This run uses the IHP SG13G2 PDK with a modified .lib file. The gates' delay, capacitance and power values were changed, so the results differ from those of the original IHP SG13G2. The other PDK files (.lef, .gds, wire RC) are unchanged.

[src/rtl/byte_pack_stage_if.sv]
// Byte-stream handshake bundle for byte_pack_stage: upstream bytes in, packed
// data/checksum bytes out. The slave modport is the packer's view.
interface byte_pack_stage_if;
    logic [7:0] in_data;
    logic       in_valid;
    logic       in_ready;
    logic [7:0] out_data;
    logic       out_valid;
    logic       out_ready;
    logic       out_is_csum;
    logic       pkt_done;

    modport master (
        output in_data, in_valid, out_ready,
        input  in_ready, out_data, out_valid, out_is_csum, pkt_done
    );

    modport slave (
        input  in_data, in_valid, out_ready,
        output in_ready, out_data, out_valid, out_is_csum, pkt_done
    );
endinterface

[src/rtl/byte_pack_stage.sv]
// Buffers incoming bytes in a small FIFO and emits them in packets of PKT_LEN
// data bytes, each followed by a mod-256 checksum byte.
module byte_pack_stage #(
    parameter int PKT_LEN = 4,
    parameter int DEPTH   = 4
) (
    input  logic              clk,
    input  logic              rstn,
    byte_pack_stage_if.slave  bus
);
    localparam int AW = $clog2(DEPTH);
    localparam int OW = $clog2(DEPTH + 1);
    localparam int CW = $clog2(PKT_LEN + 1);
    localparam logic [CW-1:0] LAST_CNT = CW'(PKT_LEN - 1);
    localparam logic [OW-1:0] FULL_OCC = OW'(DEPTH);

    typedef enum logic {S_DATA, S_CSUM} state_t;

    state_t          state_q, state_d;
    logic [7:0]      mem_q [DEPTH];
    logic [AW-1:0]   wr_ptr_q, wr_ptr_d;
    logic [AW-1:0]   rd_ptr_q, rd_ptr_d;
    logic [OW-1:0]   occ_q, occ_d;
    logic [7:0]      sum_q, sum_d;
    logic [CW-1:0]   cnt_q, cnt_d;
    logic [7:0]      out_data_q, out_data_d;
    logic            out_valid_q, out_valid_d;
    logic            out_is_csum_q, out_is_csum_d;
    logic            pkt_done_q, pkt_done_d;

    logic fifo_full, fifo_empty, push, pop, out_free, load_csum;

    function automatic logic [7:0] csum_add(input logic [7:0] acc, input logic [7:0] b);
        return acc + b;
    endfunction

    assign fifo_full    = (occ_q == FULL_OCC);
    assign fifo_empty   = (occ_q == '0);
    // A pop never frees room for a same-cycle write: readiness looks only at occupancy.
    assign bus.in_ready = !fifo_full && rstn;
    assign push         = bus.in_valid && bus.in_ready;
    assign out_free     = !out_valid_q || bus.out_ready;
    assign pop          = (state_q == S_DATA) && out_free && !fifo_empty;
    assign load_csum    = (state_q == S_CSUM) && out_free;

    // FIFO pointers and occupancy
    always_comb begin
        wr_ptr_d = wr_ptr_q;
        rd_ptr_d = rd_ptr_q;
        occ_d    = occ_q;
        if (push) wr_ptr_d = wr_ptr_q + AW'(1);
        if (pop)  rd_ptr_d = rd_ptr_q + AW'(1);
        case ({push, pop})
            2'b10:   occ_d = occ_q + OW'(1);
            2'b01:   occ_d = occ_q - OW'(1);
            default: occ_d = occ_q;
        endcase
    end

    // FSM state register
    always_ff @(posedge clk) begin
        if (!rstn) state_q <= S_DATA;
        else       state_q <= state_d;
    end

    // FSM next state
    always_comb begin
        state_d = state_q;
        case (state_q)
            S_DATA:  if (pop && cnt_q == LAST_CNT) state_d = S_CSUM;
            S_CSUM:  if (out_free)                 state_d = S_DATA;
            default: state_d = S_DATA;
        endcase
    end

    // FSM outputs: output register load, running sum and byte count
    always_comb begin
        out_data_d    = out_data_q;
        out_valid_d   = out_valid_q;
        out_is_csum_d = out_is_csum_q;
        pkt_done_d    = 1'b0;
        sum_d         = sum_q;
        cnt_d         = cnt_q;
        if (pop) begin
            out_data_d    = mem_q[rd_ptr_q];
            out_valid_d   = 1'b1;
            out_is_csum_d = 1'b0;
            sum_d         = csum_add(sum_q, mem_q[rd_ptr_q]);
            cnt_d         = cnt_q + CW'(1);
        end else if (load_csum) begin
            out_data_d    = sum_q;
            out_valid_d   = 1'b1;
            out_is_csum_d = 1'b1;
            pkt_done_d    = 1'b1;
            sum_d         = '0;
            cnt_d         = '0;
        end else if (out_free) begin
            out_valid_d   = 1'b0;
        end
    end

    always_ff @(posedge clk) begin
        if (!rstn) begin
            wr_ptr_q      <= '0;
            rd_ptr_q      <= '0;
            occ_q         <= '0;
            sum_q         <= '0;
            cnt_q         <= '0;
            out_data_q    <= '0;
            out_valid_q   <= 1'b0;
            out_is_csum_q <= 1'b0;
            pkt_done_q    <= 1'b0;
        end else begin
            wr_ptr_q      <= wr_ptr_d;
            rd_ptr_q      <= rd_ptr_d;
            occ_q         <= occ_d;
            sum_q         <= sum_d;
            cnt_q         <= cnt_d;
            out_data_q    <= out_data_d;
            out_valid_q   <= out_valid_d;
            out_is_csum_q <= out_is_csum_d;
            pkt_done_q    <= pkt_done_d;
        end
    end

    // Storage carries no reset; occupancy alone decides what is live.
    always_ff @(posedge clk) begin
        if (push) mem_q[wr_ptr_q] <= bus.in_data;
    end

    assign bus.out_data    = out_data_q;
    assign bus.out_valid   = out_valid_q;
    assign bus.out_is_csum = out_is_csum_q;
    assign bus.pkt_done    = pkt_done_q;
endmodule

[src/flat_wrapper.sv]
// flat-port wrapper written by rule: the top's interface ports become plain ports
module byte_pack_stage_flat 
#(
    parameter int PKT_LEN = 4,
    parameter int DEPTH   = 4
)
  (clk, rstn, bus_in_data, bus_in_valid, bus_out_ready, bus_in_ready, bus_out_data, bus_out_valid, bus_out_is_csum, bus_pkt_done);
  byte_pack_stage_if bus_i ();
  input  logic clk;
  input  logic rstn;
  input wire logic [$bits(bus_i.in_data)-1:0] bus_in_data;
  input wire logic [$bits(bus_i.in_valid)-1:0] bus_in_valid;
  input wire logic [$bits(bus_i.out_ready)-1:0] bus_out_ready;
  output wire logic [$bits(bus_i.in_ready)-1:0] bus_in_ready;
  output wire logic [$bits(bus_i.out_data)-1:0] bus_out_data;
  output wire logic [$bits(bus_i.out_valid)-1:0] bus_out_valid;
  output wire logic [$bits(bus_i.out_is_csum)-1:0] bus_out_is_csum;
  output wire logic [$bits(bus_i.pkt_done)-1:0] bus_pkt_done;
  assign bus_i.in_data = bus_in_data;
  assign bus_i.in_valid = bus_in_valid;
  assign bus_i.out_ready = bus_out_ready;
  assign bus_in_ready = bus_i.in_ready;
  assign bus_out_data = bus_i.out_data;
  assign bus_out_valid = bus_i.out_valid;
  assign bus_out_is_csum = bus_i.out_is_csum;
  assign bus_pkt_done = bus_i.pkt_done;
  byte_pack_stage #(.PKT_LEN(PKT_LEN), .DEPTH(DEPTH)) u_core (.clk(clk), .rstn(rstn), .bus(bus_i));
endmodule
[config.mk]
export PLATFORM = ihp-sg13g2
export DESIGN_NAME = byte_pack_stage_flat
export DESIGN_NICKNAME = d
export VERILOG_FILES = /design/src/rtl/byte_pack_stage_if.sv /design/src/rtl/byte_pack_stage.sv /design/src/flat_wrapper.sv
export SDC_FILE = /design/constraint.sdc
export NUM_CORES = 1
export LEC_CHECK = 0
export CORE_ASPECT_RATIO = 0.8
export CORE_MARGIN = 20
export CORE_UTILIZATION = 55
export DETAILED_ROUTE_END_ITERATION = 6
export DONT_BUFFER_PORTS = 1
export GPL_ROUTABILITY_DRIVEN = 0
export LIB_FILES = /design/modified/sg13g2_stdcell_typ_1p20V_25C.lib
export PLACE_DENSITY = 0.88
export SETUP_SLACK_MARGIN = 0.05
export SLEW_MARGIN = 20
export SYNTH_ARGS = -nofsm -noshare
export SYNTH_HDL_FRONTEND = slang
export SYNTH_SLANG_ARGS = --single-unit
[constraint.sdc]
create_clock -name clk -period 1.39 [get_ports clk]
set_input_delay 0.139 -clock clk [delete_from_list [all_inputs] [get_ports clk]]
set_output_delay 0.139 -clock clk [all_outputs]
set_load 0.01 [all_outputs]
[ihp-sg13g2_excerpts/config.mk]
# From ihp-sg13g2/config.mk (excerpt)
# The design's config.mk overrides what is set with ?=.
export DONT_USE_CELLS += \
sg13g2_lgcp_1 \
sg13g2_sighold \
sg13g2_slgcp_1 \
sg13g2_dfrbp_2
export MIN_ROUTING_LAYER    ?= Metal2
export MAX_ROUTING_LAYER    ?= Metal5
[ihp-sg13g2_excerpts/tech.lef]
# From ihp-sg13g2/lef/sg13g2_tech.lef (excerpt)
LAYER Metal2
  TYPE ROUTING ;
  DIRECTION VERTICAL ;
  PITCH 0.48 ;
  WIDTH 0.20 ;
END Metal2
LAYER Metal3
  TYPE ROUTING ;
  DIRECTION HORIZONTAL ;
  PITCH 0.42 ;
  WIDTH 0.20 ;
END Metal3
LAYER Metal4
  TYPE ROUTING ;
  DIRECTION VERTICAL ;
  PITCH 0.48 ;
  WIDTH 0.20 ;
END Metal4
LAYER Metal5
  TYPE ROUTING ;
  DIRECTION HORIZONTAL ;
  PITCH 0.42 ;
  WIDTH 0.20 ;
END Metal5
# From ihp-sg13g2/lef/sg13g2_stdcell.lef (excerpt)
SITE CoreSite
  CLASS CORE ;
  SIZE 0.48 BY 3.78 ;
END CoreSite
[ihp-sg13g2_excerpts/setRC.tcl]
# From ihp-sg13g2/setRC.tcl (excerpt)
# Resistance in kohm and capacitance in pF, per um of wire. Final timing uses extracted values instead.
set_layer_rc -layer Metal2 -resistance 2.53519E-03 -capacitance 1.69121E-04
set_layer_rc -layer Metal3 -resistance 1.54329E-03 -capacitance 1.82832E-04
set_layer_rc -layer Metal4 -resistance 6.31424E-04 -capacitance 1.66454E-04
set_layer_rc -layer Metal5 -resistance 6.84051E-04 -capacitance 8.57431E-05
set_wire_rc -signal -resistance 2.07259E-03 -capacitance 1.73072E-04
set_wire_rc -clock -resistance 2.48603E-03 -capacitance 1.44812E-04
[ihp-sg13g2_excerpts/modified/cells.lib]
/* modified .lib: these are not the original PDK's values */
/* An excerpt, not the whole library; the values are the modified ones that the flow read. Cells:
   for some kinds of gate, the type with the most total area after synthesis (run 1). It also covers
   part of the worst setup path after synthesis (run 1). Delay tables are given for some arcs of
   that path, cut to the rows and columns near its slews and loads. Of an arc's conditions, only
   those that set its delay on the path are kept. The other tables are samples, cut to their first
   index points. Everything else is left out. */
/* /design/modified/sg13g2_stdcell_typ_1p20V_25C.lib (modified) */
library (sg13g2_stdcell_typ_1p20V_25C) {
  delay_model : table_lookup;
  capacitive_load_unit (1,pf);
  leakage_power_unit : "1pW";
  time_unit : "1ns";
  voltage_unit : "1V";
  nom_voltage : 1.2;
  power_lut_template (POWER_7x7ds1) {
    variable_1 : input_transition_time;
    variable_2 : total_output_net_capacitance;
  }
  lu_table_template (TIMING_DELAY_7x7ds1) {
    variable_1 : input_net_transition;
    variable_2 : total_output_net_capacitance;
  }
  power_lut_template (passive_POWER_7x1ds1) {
    variable_1 : input_transition_time;
  }
  cell (sg13g2_a21oi_1) {
    area : 9.072;
    cell_leakage_power : 123.635;
    pin (Y) {
      direction : "output";
      function : "!((A1*A2)+B1)";
    }
    pin (A1) {
      direction : "input";
      capacitance : 0.00319476;
    }
    pin (A2) {
      direction : "input";
      capacitance : 0.00323246;
    }
    pin (B1) {
      direction : "input";
      capacitance : 0.00305099;
    }
  }
  cell (sg13g2_a221oi_1) {
    area : 14.5152;
    pin (Y) {
      direction : "output";
      function : "!((A1*A2)+(B1*B2)+C1)";
      timing () {
        related_pin : "B1";
        timing_sense : negative_unate;
        timing_type : combinational;
        when : "(A1 * !A2 * B2 * !C1)";
        cell_rise (TIMING_DELAY_7x7ds1) {
          index_1 ("0.0186, 0.0966");
          index_2 ("0.001, 0.0234, 0.039");
          values ( \
            "0.0792115, 0.245873, 0.360043", \
            "0.101347, 0.270539, 0.385205" \
          );
        }
      }
    }
    pin (A1) {
      direction : "input";
      capacitance : 0.00314454;
    }
    pin (A2) {
      direction : "input";
      capacitance : 0.00318262;
    }
    pin (B1) {
      direction : "input";
      capacitance : 0.0031;
    }
    pin (B2) {
      direction : "input";
      capacitance : 0.00320183;
    }
    pin (C1) {
      direction : "input";
      capacitance : 0.00302725;
    }
  }
  cell (sg13g2_and3_1) {
    area : 12.7008;
    cell_leakage_power : 117.33;
    pin (X) {
      direction : "output";
      function : "(A*B*C)";
      timing () {
        related_pin : "A";
        timing_sense : positive_unate;
        timing_type : combinational;
        cell_rise (TIMING_DELAY_7x7ds1) {
          index_1 ("0.0186, 0.0966, 0.174");
          index_2 ("0.001, 0.0234");
          values ( \
            "0.109678, 0.20192", \
            "0.148474, 0.241338", \
            "0.176716, 0.271452" \
          );
        }
      }
    }
    pin (A) {
      direction : "input";
      capacitance : 0.00266251;
    }
    pin (B) {
      direction : "input";
      capacitance : 0.00264013;
    }
    pin (C) {
      direction : "input";
      capacitance : 0.0026486;
    }
  }
  cell (sg13g2_buf_1) {
    area : 7.2576;
    cell_leakage_power : 122.452;
    pin (X) {
      direction : "output";
      function : "A";
    }
    pin (A) {
      direction : "input";
      capacitance : 0.0026708;
    }
  }
  cell (sg13g2_buf_16) {
    area : 45.36;
    pin (X) {
      direction : "output";
      function : "A";
      timing () {
        related_pin : "A";
        timing_sense : positive_unate;
        timing_type : combinational;
        cell_rise (TIMING_DELAY_7x7ds1) {
          index_1 ("0.0186, 0.0966");
          index_2 ("0.001, 0.3744");
          values ( \
            "0.0492532, 0.114349", \
            "0.0823768, 0.148523" \
          );
        }
      }
    }
    pin (A) {
      direction : "input";
      capacitance : 0.0201189;
    }
  }
  cell (sg13g2_dfrbpq_1) {
    area : 48.9888;
    cell_leakage_power : 372.677;
    pin (Q) {
      direction : "output";
      function : "IQ";
      timing () {
        related_pin : "CLK";
        timing_sense : non_unate;
        timing_type : rising_edge;
        cell_rise (TIMING_DELAY_7x7ds1) {
          index_1 ("0.0186, 0.0966, 0.174");
          index_2 ("0.001, 0.0234, 0.039");
          values ( \
            "0.140681, 0.1994, 0.238385", \
            "0.174495, 0.233732, 0.272821", \
            "0.197597, 0.256725, 0.295804" \
          );
        }
      }
    }
    pin (CLK) {
      direction : "input";
      capacitance : 0.0026035;
      internal_power () {
        rise_power (passive_POWER_7x1ds1) {
          index_1 ("0.0186, 0.0966");
          values ( \
            "0.0153551, 0.0148181" \
          );
        }
      }
    }
    pin (D) {
      direction : "input";
      capacitance : 0.00133444;
    }
    pin (RESET_B) {
      direction : "input";
      capacitance : 0.00478146;
    }
    ff (IQ,IQN) {
      clear : "RESET_B'";
      clocked_on : "CLK";
      next_state : "D";
    }
  }
  cell (sg13g2_inv_1) {
    area : 5.4432;
    cell_leakage_power : 55.4428;
    pin (Y) {
      direction : "output";
      function : "!(A)";
      timing () {
        related_pin : "A";
        timing_sense : negative_unate;
        timing_type : combinational;
        cell_rise (TIMING_DELAY_7x7ds1) {
          index_1 ("0.0186, 0.0966");
          index_2 ("0.001, 0.0234, 0.039");
          values ( \
            "0.0156292, 0.0645216, 0.0973841", \
            "0.0302734, 0.096808, 0.13098" \
          );
        }
      }
    }
    pin (A) {
      direction : "input";
      capacitance : 0.00326889;
    }
  }
  cell (sg13g2_mux2_1) {
    area : 18.144;
    cell_leakage_power : 270.973;
    pin (X) {
      direction : "output";
      function : "(!S*A0)+(S*A1)";
      internal_power () {
        related_pin : "S";
        rise_power (POWER_7x7ds1) {
          index_1 ("0.0186, 0.0966");
          index_2 ("0.001, 0.0234");
          values ( \
            "0.0108921, 0.0113488", \
            "0.0107825, 0.0112161" \
          );
        }
      }
    }
    pin (A0) {
      direction : "input";
      capacitance : 0.00314202;
    }
    pin (A1) {
      direction : "input";
      capacitance : 0.00325961;
    }
    pin (S) {
      direction : "input";
      capacitance : 0.00570685;
    }
  }
  cell (sg13g2_mux4_1) {
    area : 38.1024;
    pin (X) {
      direction : "output";
      function : "(A0*(!S0*!S1))+(A1*(S0*!S1))+(A2*(!S0*S1))+(A3*(S0*S1))";
      timing () {
        related_pin : "S0";
        timing_sense : negative_unate;
        timing_type : combinational;
        when : "(A2 * !A3 * S1)";
        cell_fall (TIMING_DELAY_7x7ds1) {
          index_1 ("0.0186, 0.0966");
          index_2 ("0.001, 0.0234");
          values ( \
            "0.161713, 0.228897", \
            "0.194575, 0.261642" \
          );
        }
      }
    }
    pin (A0) {
      direction : "input";
      capacitance : 0.00314411;
    }
    pin (A1) {
      direction : "input";
      capacitance : 0.00311851;
    }
    pin (A2) {
      direction : "input";
      capacitance : 0.00314259;
    }
    pin (A3) {
      direction : "input";
      capacitance : 0.00321238;
    }
    pin (S0) {
      direction : "input";
      capacitance : 0.00932112;
    }
    pin (S1) {
      direction : "input";
      capacitance : 0.0056704;
    }
  }
  cell (sg13g2_nand2_1) {
    area : 7.2576;
    cell_leakage_power : 47.1224;
    pin (Y) {
      direction : "output";
      function : "!(A*B)";
      timing () {
        related_pin : "A";
        timing_sense : negative_unate;
        timing_type : combinational;
        cell_rise (TIMING_DELAY_7x7ds1) {
          index_1 ("0.0186, 0.0966, 0.174");
          index_2 ("0.001, 0.0234, 0.039");
          values ( \
            "0.0313508, 0.119867, 0.179532", \
            "0.0603137, 0.178728, 0.240522", \
            "0.0747674, 0.225365, 0.294539" \
          );
        }
      }
    }
    pin (A) {
      direction : "input";
      capacitance : 0.00265506;
    }
    pin (B) {
      direction : "input";
      capacitance : 0.00273987;
    }
  }
  cell (sg13g2_nor2_1) {
    area : 7.2576;
    cell_leakage_power : 58.8757;
    pin (Y) {
      direction : "output";
      function : "!(A+B)";
      internal_power () {
        related_pin : "B";
        rise_power (POWER_7x7ds1) {
          index_1 ("0.0186, 0.0966");
          index_2 ("0.001, 0.0234, 0.039");
          values ( \
            "0.0021685, 0.0025741, 0.00257653", \
            "0.00208752, 0.0023282, 0.00236268" \
          );
        }
      }
    }
    pin (A) {
      direction : "input";
      capacitance : 0.00258458;
    }
    pin (B) {
      direction : "input";
      capacitance : 0.0024812;
    }
  }
  cell (sg13g2_nor3_1) {
    area : 9.072;
    pin (Y) {
      direction : "output";
      function : "!(A+B+C)";
      timing () {
        related_pin : "B";
        timing_sense : negative_unate;
        timing_type : combinational;
        cell_fall (TIMING_DELAY_7x7ds1) {
          index_1 ("0.174, 0.3294, 0.6408");
          index_2 ("0.001, 0.0234");
          values ( \
            "0.0928018, 0.206317", \
            "0.120217, 0.275417", \
            "0.156052, 0.376064" \
          );
        }
      }
    }
    pin (A) {
      direction : "input";
      capacitance : 0.00255933;
    }
    pin (B) {
      direction : "input";
      capacitance : 0.00256892;
    }
    pin (C) {
      direction : "input";
      capacitance : 0.00246395;
    }
  }
  cell (sg13g2_o21ai_1) {
    area : 9.072;
    cell_leakage_power : 92.4472;
    pin (Y) {
      direction : "output";
      function : "!((A1+A2)*B1)";
      timing () {
        related_pin : "A2";
        timing_sense : negative_unate;
        timing_type : combinational;
        cell_rise (TIMING_DELAY_7x7ds1) {
          index_1 ("0.0186, 0.0966, 0.174");
          index_2 ("0.001, 0.0234");
          values ( \
            "0.0707654, 0.2618", \
            "0.106356, 0.30491", \
            "0.131336, 0.347022" \
          );
        }
      }
    }
    pin (A1) {
      direction : "input";
      capacitance : 0.00367499;
    }
    pin (A2) {
      direction : "input";
      capacitance : 0.00364125;
    }
    pin (B1) {
      direction : "input";
      capacitance : 0.0034985;
    }
  }
  cell (sg13g2_or2_1) {
    area : 9.072;
    cell_leakage_power : 99.9586;
    pin (X) {
      direction : "output";
      function : "(A+B)";
      timing () {
        related_pin : "A";
        timing_sense : positive_unate;
        timing_type : combinational;
        cell_rise (TIMING_DELAY_7x7ds1) {
          index_1 ("0.0186, 0.0966");
          index_2 ("0.001, 0.0234");
          values ( \
            "0.0631307, 0.137022", \
            "0.104754, 0.179231" \
          );
        }
      }
    }
    pin (A) {
      direction : "input";
      capacitance : 0.00278969;
    }
    pin (B) {
      direction : "input";
      capacitance : 0.00259575;
    }
  }
  cell (sg13g2_tiehi) {
    area : 7.2576;
    cell_leakage_power : 48.1949;
    pin (L_HI) {
      direction : "output";
      function : "1";
    }
  }
  cell (sg13g2_xnor2_1) {
    area : 14.5152;
    cell_leakage_power : 214.244;
    pin (Y) {
      direction : "output";
      function : "!(A^B)";
      timing () {
        related_pin : "B";
        timing_sense : positive_unate;
        timing_type : combinational;
        when : "A";
        cell_rise (TIMING_DELAY_7x7ds1) {
          index_1 ("0.0966, 0.174, 0.3294");
          index_2 ("0.001, 0.0234");
          values ( \
            "0.0792615, 0.133243", \
            "0.0961264, 0.150814", \
            "0.119948, 0.176608" \
          );
        }
      }
    }
    pin (A) {
      direction : "input";
      capacitance : 0.0069148;
    }
    pin (B) {
      direction : "input";
      capacitance : 0.00625862;
    }
  }
}
The following results are with the modified .lib, not the original.
## After elaboration in Yosys (flattened, before gate mapping)

Memories as Yosys holds them, arrays and structs flattened. A register that Yosys moved wholly into a read port is not among the register bits.
Cells that the tools add are included.

| word-level totals | value |
|---|---|
| word-level logic and storage cells | 56 |
| output and inout bits | 12 |
| register bits | 30 |
| input bits | 12 |
| memories | 1 |
| bits in latches | 0 |
| bits in read-only memories | 0 |
| bits in writable memories | 32 |

| operators by class | value |
|---|---|
| bitwise logic cells | 2 |
| reduce and logical (&&, ||, !) cells | 15 |
| $add $sub $neg | 6 |
| $lt $le $gt $ge | 0 |
| multiplexer cells | 18 |
| divide/modulo/power cells | 0 |
| multiply operators | 0 |
| eq/ne operators | 4 |
| shift operators | 0 |

Memories:

| name | depth | width | rd ports | clocked after memory_dff | write ports | RTL line | source |
|---|---|---|---|---|---|---|---|
| u_core.mem_q | 4 | 8 | 1 | 1 | 1 | byte_pack_stage.sv:20 | `logic [7:0] mem_q [DEPTH];` |

Operators with widths:

| kind | number |
|---|---|
| $mux 8 | 4 |
| $add 8x8->8 | 1 |
| $mux 1 | 8 |
| $add 3x1->3 const B | 2 |
| $logic_and 1x1->1 | 6 |
| $mux 3 | 2 |
| $pmux 3 s2 | 1 |
| $add 2x1->2 const B | 2 |
| $mux 2 | 2 |
| $reduce_bool 2->1 | 2 |
| $eq 3x2->1 const B | 1 |
| $eq 3x3->1 const B | 1 |
| $logic_not 1->1 | 3 |
| $logic_not 3->1 | 1 |
| $reduce_bool 3->1 | 1 |
| $sub 3x1->3 const B | 1 |
| $eq 2x1->1 const B | 1 |
| $eq 2x2->1 const B | 1 |
| $not 1->1 | 2 |
| $pmux 1 s2 | 1 |
| $reduce_or 2->1 | 1 |
| $logic_or 1x1->1 | 1 |

## Depth between registers and ports, before layout

Gate-level depths: netlist (run 1).

| depth | value |
|---|---|
| depth after elaboration | 7 |
| gate-level depth with buffers | 9 |
| depth with buffers taken out | 8 |

## Worst setup path before layout (run 1)

No wires, ideal clock.

| timing path | value |
|---|---|
| kind | register to register |
| start | reg (tool-made name) |
| end | reg u_core.sum_q[4] |
| period minus slack after synthesis | 1.472 ns |
| arrival | 1.355 ns |
| path slack | -0.082 ns |
| setup time | 0.118 ns |
| cell stages (with the launch flop) | 10 |
| path buffers | 1 |
| required time | 1.272 ns |
| path through | dfrbpq_1 buf_16 mux4_1 a21o_1 a221oi_1 nor3_1 o21ai_1 xnor2_1 a21oi_1 nor3_2 |

RTL lines:

| what | RTL line | source |
|---|---|---|
| end signal: assignment | byte_pack_stage.sv:117 | `sum_q <= sum_d;` |
| end: declaration | byte_pack_stage.sv:24 | `logic [7:0] sum_q, sum_d;` |

## Use of the excerpt's cells after synthesis (run 1)

Cells by type:

| cell | number | area (µm²) |
|---|---|---|
| dfrbpq_1 | 64 | 3135.3 |
| mux2_1 | 38 | 689.5 |
| mux4_1 | 8 | 304.8 |
| nor2_1 | 39 | 283.0 |
| a21oi_1 | 16 | 145.2 |
| o21ai_1 | 14 | 127.0 |
| xnor2_1 | 8 | 116.1 |
| nor3_1 | 11 | 99.8 |
| buf_1 | 12 | 87.1 |
| nand2_1 | 12 | 87.1 |
| inv_1 | 9 | 49.0 |
| buf_16 | 1 | 45.4 |
| a221oi_1 | 3 | 43.5 |
| and3_1 | 3 | 38.1 |
| or2_1 | 3 | 27.2 |
| tiehi | 1 | 7.3 |
| other types (14) | 43 | 496.8 |
| total | 285 | 5782.2 |

## Cell delays on the worst setup path before layout (run 1)

No wires, ideal clock.

| launch | value |
|---|---|
| kind | register to register |
| launch clock arrival | 0.0000 ns |

Arcs:

| cell | pins | edges | input slew (ns) | fanout | output load (pF) | cell delay (ns) |
|---|---|---|---|---|---|---|
| dfrbpq_1 | CLK -> Q | rise -> rise | 0.0000 | 1 | 0.0205 | 0.1835 |
| buf_16 | A -> X | rise -> rise | 0.0826 | 8 | 0.0889 | 0.0920 |
| mux4_1 | S0 -> X | rise -> fall | 0.0337 | 4 | 0.0140 | 0.2070 |
| a21o_1 | B1 -> X | fall -> fall | 0.0598 | 2 | 0.0063 | 0.1017 |
| a221oi_1 | B1 -> Y | fall -> rise | 0.0311 | 5 | 0.0149 | 0.1863 |
| nor3_1 | B -> Y | rise -> fall | 0.2097 | 1 | 0.0034 | 0.1125 |
| o21ai_1 | A2 -> Y | fall -> rise | 0.0750 | 2 | 0.0127 | 0.1992 |
| xnor2_1 | B -> Y | rise -> rise | 0.1981 | 1 | 0.0033 | 0.1054 |
| a21oi_1 | A2 -> Y | rise -> fall | 0.0687 | 1 | 0.0049 | 0.0661 |
| nor3_2 | B -> Y | fall -> rise | 0.0556 | 1 | 0.0013 | 0.1011 |

| end of the path | value |
|---|---|
| arrival | 1.3547 ns |
| required time | 1.2722 ns |
| path slack | -0.0825 ns |

The following results are with the modified .lib, not the original.
==> reports/qor.csv, run 1 <==
metric,value,unit
outcome,"finished, violations left",
violations,"fanout limit, setup timing",
taps,0,
routed_wl,9.58,mm
critPathMaxStageDelay,0.23,ns
critPathBufInv,1,
drv_fanout,1,
synthCells,285,
grtUsagemetal4,0,
grt_max_degree,17,
path_cells,"buf_8, mux4_1, or2_1, nand3_1, a21oi_2, nor4_2, nor4_2, a21o_1, nand3_1",
stdcell_area,0.00727,sq mm
period_needed,1.53,ns
drv_cap,0,
layout_commonest_cell,tiehi,
finalHoldViolCount,0,
period_share,1.10,
yosysTopAreaCellShare,0.542,
ys_seq_elements,64,
drt.antenna.violating_nets,0,
grt_pass1_vias,2477,
initial_core_util,0.582,
final_cell_mix,"tiehi, dfrbpq_1, buf_1",
die-area,0.0204,sq mm
syn_area_per_cell,20.3,sq um
rsz0062_at_grt,yes,
grt_pass1_wl,15.6,mm
cp.required,1.57,ns
ioPinCount,24,
cts_buffers,17,
worstMarginPinSlew,0.199,ns
finalClockSkew,0.00703,ns
critPathTopFamily,simple AND/OR/NAND/NOR gates,
drive_above_1_share,0.106,
drt-initial-drc-count,196,
criticalPathCategory,register to register,
final_core_util,0.732,
clk_latency,0.31,ns
drc,0,
dieWidth,155,um
num_rows,23,
cts_tree,done,
arrival,1.71,ns
dp_hpwl,6.93,mm
antenna_found_initial,0,
fillers,422,
ys_warn_count,1,
p_per_area,1190,mW/mm^2
max_freq,652,MHz
worst_ir_drop_vdd,13500,uV
power.static_leakage,185,nW
metal3_usage,0.108,
layout.nets,432,
port_buffers,0,
synth_seq_area_share,0.542,
overflow,0,
yosysTopAreaCell,dfrbpq_1,
die_h,132,um
worst_slack,-0.143,ns
crit_fanout,4,
hp-class,input port to register,
top_usage_layer,Metal2,
finalPower,8.67,mW
gr-usage-metal2,0.171,
wl_per_cell,22.1,um
final_max_slew_viol_count,0,
slew_headroom,0.921,
area_growth,25.7,%
grt_usage,0.0678,
ys_types,30,
clkTransAtPathRegs,0.03,ns
n_antenna_cell,0,
viasPerCell,5.62,
clockRootBuffer,buf_4,
worst_setup_path_start_kind,register,
netlist_area,0.00578,sq mm
synth_ff_type,dfrbpq_1,
drtPass1Iterations,4,
clock_path_buffers,2,
ctsHtreeMaxLevel,4,
placed_area,0.00647,sq mm
crit_path_end_kind,register,
num_vias,2433,
slowest_stage,nor4_2,
yosys-top-cells-area,"dfrbpq_1, mux2_1, mux4_1",
clock-sinks,64,
fin_setup_tns,-0.522,ns
coreArea,0.00993,sq mm
setup_violations,5,
## flip-flops by register name, indices dropped and copies added (netlist names), named ones only
| signal | count |
|---|---|
| u_core.cnt_q | 3 |
| u_core.sum_q | 8 |
| u_core.bus.pkt_done | 1 |
| u_core.occ_q | 3 |
| u_core.bus.out_data | 8 |
| u_core.mem_q | 32 |
| u_core.state_q | 1 |
| u_core.bus.out_valid | 1 |
| u_core.rd_ptr_q | 2 |
| u_core.wr_ptr_q | 2 |
| u_core.bus.out_is_csum | 1 |
## tightest hold or removal path, cell delays in order
cell and delay [ns]:
nor2b_2 0.03, nor2_2 0.07, a21oi_1 0.06
## cells by family after synthesis
family | synth area share
xor+xnor | 0.0276
flops | 0.542
compound gates | 0.0803
mux | 0.172
buf+inv | 0.0329
other cells | 0.00126
simple gates | 0.144
## synth_stat cells, types with 8 or more instances
library cell	count
dfrbpq_1	64
nor2_1	39
mux2_1	38
a21oi_1	16
o21ai_1	14
buf_1	12
nand2_1	12
nor3_1	11
a22oi_1	9
inv_1	9
nand3_1	9
mux4_1	8
xnor2_1	8
## cell type report
cell class | count | area (sq um) | area share
clock buffer | 32 | 501 | 0.0689
tie | 64 | 464 | 0.0639
multi-input combinational | 197 | 2500 | 0.344
sequential | 64 | 3140 | 0.432
inverter | 9 | 49.0 | 0.00674
timing repair buffer | 67 | 615 | 0.0846
## layer usage
metal	wire, um	up-vias	share of wire
Metal1	-	1299	-
Metal2	5180	1064	0.54
Metal3	4010	66	0.42
Metal4	346	4	0.036
Metal5	48	-	0.0050
## path summary, 6_finish.rpt
path,endpoint,slack (ns),depth (start not counted),from
max,u_core.sum_q[7],-0.14,9,register
min,u_core.bus.out_valid,0.03,3,bus_out_ready
max reg2reg,u_core.sum_q[7],-0.14,9,register
min reg2reg,u_core.mem_q[0][7],0.28,1,u_core.mem_q[0][7]
## through the flow
stage,worst slack (ns),std cells,hold slack [ns]
6_report,-0.143,433,0.0325
3_3_place_gp,-0.0575,380,0.245
4_1_cts,-0.113,432,0.0230
5_1_grt,-0.234,433,0.0179
3_5_place_dp,-0.162,380,0.247
2_1_floorplan,-0.0546,348,0.229
## power by group
| group | internal (mW) | total, mW | switching [mW] |
|---|---|---|---|
| Combinational | 1.20 | 2.22 | 1.02 |
| Clock | 1.16 | 1.72 | 0.558 |
| Sequential | 4.44 | 4.73 | 0.284 |
| Total | 6.81 | 8.67 | 1.87 |
## repair_timing
item / 4_1_cts / 5_1_grt
setup endpoints to repair: 6 / 42
pin swaps: 11 / 11
hold endpoints to repair: 34 / 0
setup buffers: 10 / 4
resized for setup: 4 / 10
hold buffers: 10 / 0
(Power assumes the default switching activity.)
==> run 2: changes to the inputs <==
--- a/config.mk
+++ b/config.mk
@@ -18,3 +18,4 @@
 export SYNTH_ARGS = -nofsm -noshare
 export SYNTH_HDL_FRONTEND = slang
 export SYNTH_SLANG_ARGS = --single-unit
+export TNS_END_PERCENT = 1
The following results are with the modified .lib, not the original.
==> reports/qor.csv, run 2 (synthesis results as in run 1) <==
metric,value,unit,change
final_max_slew_viol_count,0,,unchanged
die_h,132,um,unchanged
initial_core_util,0.582,,unchanged
largest_reg_flops,32,,unchanged
drt.antenna.violating_nets,0,,unchanged
placed_area,0.00643,sq mm,-0.67%
p_per_area,1200,mW/mm^2,+0.44%
die-area,0.0204,sq mm,unchanged
slew_headroom,0.892,,-0.0286
area_growth,22.1,%,
rsz0062_at_grt,yes,,
p_int,6.61,mW,-3.0%
power.static_leakage,192,nW,+3.8%
drtPass1Iterations,4,,unchanged
sequentialPowerShare,0.560,,+0.015
drv_fanout,1,,unchanged
hp-class,input port to register,,
overflow,0,,unchanged
setup_violations,4,,-1
worst_ir_drop_vdd,10700,uV,-20%
finalClockSkew,0.00395,ns,-0.00308 ns
grt_usage,0.0723,,+0.00455
grt_max_degree,17,,unchanged
fillers,447,,+5.9%
num_vias,2408,,-1.0%
grt_pass1_wl,16.5,mm,+6.0%
period_needed,1.53,ns,-0.00388 ns
grt_pass1_vias,2543,,+2.7%
clk_latency,0.31,ns,about the same
drive_above_1_share,0.0988,,-0.00747
worst_setup_path_start_kind,register,,
outcome,"finished, violations left",,
ctsHtreeMaxLevel,4,,unchanged
fin_setup_tns,-0.388,ns,+0.134 ns
taps,0,,unchanged
ioPinCount,24,,unchanged
criticalPathCategory,register to register,,
max_freq,654,MHz,+0.25%
layout_commonest_cell,tiehi,,
regMostFlops,u_core.mem_q,,
cts_buffers,17,,unchanged
clock_path_buffers,2,,unchanged
num_rows,23,,unchanged
dieWidth,155,um,unchanged
clock-sinks,64,,unchanged
cts_tree,done,,
switching_share,0.220,,+0.00434
stdcell_area,0.00706,sq mm,-2.8%
worstMarginPinSlew,0.270,ns,+0.0718 ns
clkTransAtPathRegs,0.03,ns,about the same
coreArea,0.00993,sq mm,unchanged
routed_wl,10.1,mm,+5.7%
dp_hpwl,7.70,mm,+11%
crit_path_end_kind,register,,
wl_per_cell,25.0,um,+13%
period_share,1.10,,-0.00279
antenna_found_initial,0,,unchanged
p_comb_frac,0.259,,+0.002
p_switching,1.86,mW,-0.45%
layout.nets,419,,-3.0%
clkPwrFrac,0.181,,-0.017
port_buffers,0,,unchanged
clockRootBuffer,buf_4,,
crit_fanout,6,,+2
drt-initial-drc-count,257,,+31%
violations,"fanout limit, setup timing",,
cp.required,1.58,ns,about the same
drv_cap,0,,unchanged
viasPerCell,5.95,,+5.8%
final_cell_mix,"tiehi, dfrbpq_1, nor2_1, mux2_1, buf_1",,
drc,0,,unchanged
arrival,1.72,ns,about the same
finalHoldViolCount,0,,unchanged
worst_slack,-0.139,ns,+0.00388 ns
n_antenna_cell,0,,unchanged
==> run 2: path summary, 6_finish.rpt <==
check / startpoint / slack, ns / cells past startpoint / end
worst min-delay path: rstn / 0.02 / 2 / u_core.sum_q[7]
worst max-delay path: register / -0.14 / 10 / u_core.sum_q[7]
worst min register to register: u_core.mem_q[3][6] / 0.28 / 1 / u_core.mem_q[3][6]
worst max register to register: register / -0.14 / 10 / u_core.sum_q[7]
==> run 2: layout make-up <==
class                           count  area [sq um]  area share
Clock buffer                       17           392      0.0555
Inverter                            9          49.0     0.00694
Multi-Input combinational cell    197          2490       0.353
Sequential cell                    64          3140       0.444
Tie cell                           64           464      0.0658
Timing Repair Buffer               54           526      0.0745
==> run 2: what timing repair did <==
item	4_1_cts	5_1_grt
hold endpoints to repair	34	0
cloned	0	0
pin swaps	8	2
gates resized for setup	8	6
hold buffers	10	0
setup buffers	2	0
setup endpoints to repair	9	47
==> run 2: critical path: stages, from the launching register on <==
cell      delay, ns
dfrbpq_2       0.17
buf_8          0.07
mux4_1         0.17
or2_1          0.12
nand3_1        0.16
nand2_1        0.10
buf_2          0.10
nor4_2         0.06
nor4_2         0.27
a21o_1         0.11
nand3_1        0.08
==> run 2: power by group through the flow <==
stage          Combinational (mW)  Clock [mW]  Sequential, mW
2_1_floorplan                1.57           0            4.67
3_3_place_gp                 1.93           0            4.75
3_5_place_dp                 2.04           0            4.77
4_1_cts                      2.15        1.55            4.75
5_1_grt                      2.39        1.62            4.78
6_report                     2.19        1.53            4.74
==> run 2: per-stage QoR <==
stage | setup WS (ns) | utilization | hold WS, ns | std cells | power (mW)
after floorplan | -0.0825 | - | 0.229 | 348 | 6.23
after global placement | -0.0271 | 0.647 | 0.245 | 376 | 6.68
after detailed placement | -0.185 | 0.647 | 0.249 | 376 | 6.81
after CTS | -0.106 | 0.708 | 0.0142 | 405 | 8.45
after global routing | -0.225 | 0.711 | 0.0247 | 405 | 8.79
final | -0.139 | 0.711 | 0.0188 | 405 | 8.46
==> run 2: metal layers <==
metal	GRT usage	routed length, um
Metal3	0.109	4090
Metal4	0.00112	523
Metal5	0	6
Metal2	0.189	5510
==> run 3: changes to the inputs <==
--- a/config.mk
+++ b/config.mk
@@ -11,10 +11,10 @@
 export DETAILED_ROUTE_END_ITERATION = 6
 export DONT_BUFFER_PORTS = 1
 export GPL_ROUTABILITY_DRIVEN = 0
+export GPL_TIMING_DRIVEN = 0
 export LIB_FILES = /design/modified/sg13g2_stdcell_typ_1p20V_25C.lib
 export PLACE_DENSITY = 0.88
 export SETUP_SLACK_MARGIN = 0.05
-export SLEW_MARGIN = 20
 export SYNTH_ARGS = -nofsm -noshare
 export SYNTH_HDL_FRONTEND = slang
 export SYNTH_SLANG_ARGS = --single-unit
The following results are with the modified .lib, not the original.
==> reports/qor.csv, run 3 (synthesis results as in run 1) <==
metric,value,unit,change
outcome,"finished, violations left",,
violations,"fanout limit, setup timing",,
period_share,1.12,,+0.0177
layout.nets,413,,-1.4%
clkTransAtPathRegs,0.03,ns,about the same
criticalPathCategory,register to register,,
worst_slack,-0.163,ns,-0.0245 ns
final_core_util,0.719,,+0.00840
crit_path_end_kind,register,,
arrival,1.74,ns,+0.02 ns
die-area,0.0204,sq mm,unchanged
ioPinCount,24,,unchanged
overflow,0,,unchanged
grt_usage,0.0704,,-0.00196
slew_headroom,0.896,,+0.00405
port_buffers,0,,unchanged
coreArea,0.00993,sq mm,unchanged
final_cells,399,,-1.5%
regMostFlops,u_core.mem_q,,
drt.antenna.violating_nets,0,,unchanged
finalClockSkew,0.00330,ns,-0.000653 ns
layout_commonest_cell,tiehi,,
area_growth,23.5,%,
antenna_found_initial,0,,unchanged
p_per_area,1210,mW/mm^2,+0.95%
ctsHtreeMaxLevel,4,,unchanged
period_needed,1.55,ns,+0.0245 ns
wl_per_cell,25.2,um,+0.74%
viasPerCell,5.93,,-0.22%
power.static_leakage,198,nW,+3.1%
drtPass1Iterations,4,,unchanged
largest_reg_flops,32,,unchanged
final_cell_mix,"tiehi, dfrbpq_1, mux2_1",,
num_rows,23,,unchanged
routed_wl,10.1,mm,-0.75%
clockRootBuffer,buf_4,,
drv_fanout,1,,unchanged
drc,0,,unchanged
post-place-cells,358,,-4.8%
initial_core_util,0.582,,unchanged
stdcell_area,0.00714,sq mm,+1.2%
drt-initial-drc-count,152,,-41%
dp_hpwl,7.34,mm,-4.6%
max_freq,644,MHz,-1.6%
worst_setup_path_start_kind,register,,
finalPower,8.65,mW,+2.1%
grt_pass1_vias,2384,,-6.3%
worst_ir_drop_vdd,10600,uV,-1.4%
num_vias,2367,,-1.7%
clock-sinks,64,,unchanged
fillers,401,,-10%
r2r_setup_slack,-0.16,ns,-0.02 ns
dieWidth,155,um,unchanged
finalHoldViolCount,0,,unchanged
n_antenna_cell,0,,unchanged
fin_setup_tns,-0.546,ns,-0.158 ns
drv_cap,0,,unchanged
setup_violations,5,,+1
grt_pass1_wl,15.8,mm,-4.0%
final_max_slew_viol_count,0,,unchanged
die_h,132,um,unchanged
cp.required,1.57,ns,about the same
worstMarginPinSlew,0.260,ns,-0.0101 ns
cts_tree,done,,
drive_above_1_share,0.145,,+0.0466
grt_max_degree,17,,unchanged
rsz0062_at_grt,yes,,
clk_latency,0.30,ns,about the same
cts_buffers,17,,unchanged
crit_fanout,7,,+1
taps,0,,unchanged
placed_area,0.00631,sq mm,-1.8%
hp-class,input port to register,,
clock_path_buffers,2,,unchanged
[run 3: cell types whose count changed in the layout (fill, tap and decap cells not counted)]
cell / previous run / this run
a21oi_1: 15 / 14
a21oi_2: 1 / 2
buf_1: 34 / 16
buf_16: 0 / 1
buf_2: 7 / 12
buf_4: 3 / 7
buf_8: 17 / 19
dfrbpq_1: 63 / 60
dfrbpq_2: 1 / 4
nand2_1: 10 / 9
nand2_2: 2 / 3
nor2_1: 38 / 37
nor2_2: 1 / 2
[run 3: what timing repair did]
item                       4_1_cts  5_1_grt
pin swaps                       11        9
gates resized for setup         28       14
hold endpoints to repair        34        0
setup endpoints to repair       61       57
hold buffers                    10        0
setup buffers                   13        1
[run 3: path summary, 6_finish.rpt]
path,startpoint,to,cells after the start
worst max-delay path,register,u_core.sum_q[7],11
worst min-delay path,rstn,u_core.sum_q[7],2
worst max register to register,register,u_core.sum_q[7],11
worst min register to register,u_core.mem_q[3][2],u_core.mem_q[3][2],1
[run 3: worst max-delay path, stage by stage (launching register included)]
cell and delay, ns:
dfrbpq_2 0.18, buf_16 0.07, mux4_1 0.22, a21o_1 0.11
a221oi_1 0.13, buf_2 0.13, a21oi_2 0.05, nor4_2 0.19
nor4_2 0.09, buf_2 0.09, o21ai_1 0.05, nand3_1 0.11
[run 3: cell type report]
cell class	count	area (sq um)	area share
Buffer	14	167	0.0234
Clock buffer	17	392	0.0549
Inverter	9	49.0	0.00686
Multi-Input combinational cell	197	2500	0.351
Sequential cell	64	3140	0.440
Tie cell	64	464	0.0650
Timing Repair Buffer	34	425	0.0594
[run 3: metrics by stage]
stage	setup WS (ns)	hold WS, ns
after floorplan	-0.0825	0.229
after global placement	-0.237	0.239
after detailed placement	-0.341	0.249
after CTS	-0.125	0.0125
after global routing	-0.245	0.0166
final	-0.163	0.0219
[run 3: metal layers]
| layer | vias up | GRT usage | routed length (um) |
|---|---|---|---|
| Metal3 | 71 | 0.117 | 4540 |
| Metal1 | 1242 | - | - |
| Metal2 | 1054 | 0.170 | 5140 |
| Metal5 | - | 0 | 0 |
| Metal4 | 0 | 0 | 377 |
[run 3: power by group]
part / switching, mW / internal [mW]
clock network: 0.500 / 1.02
registers: 0.288 / 4.45
logic: 1.10 / 1.28
total: 1.89 / 6.75
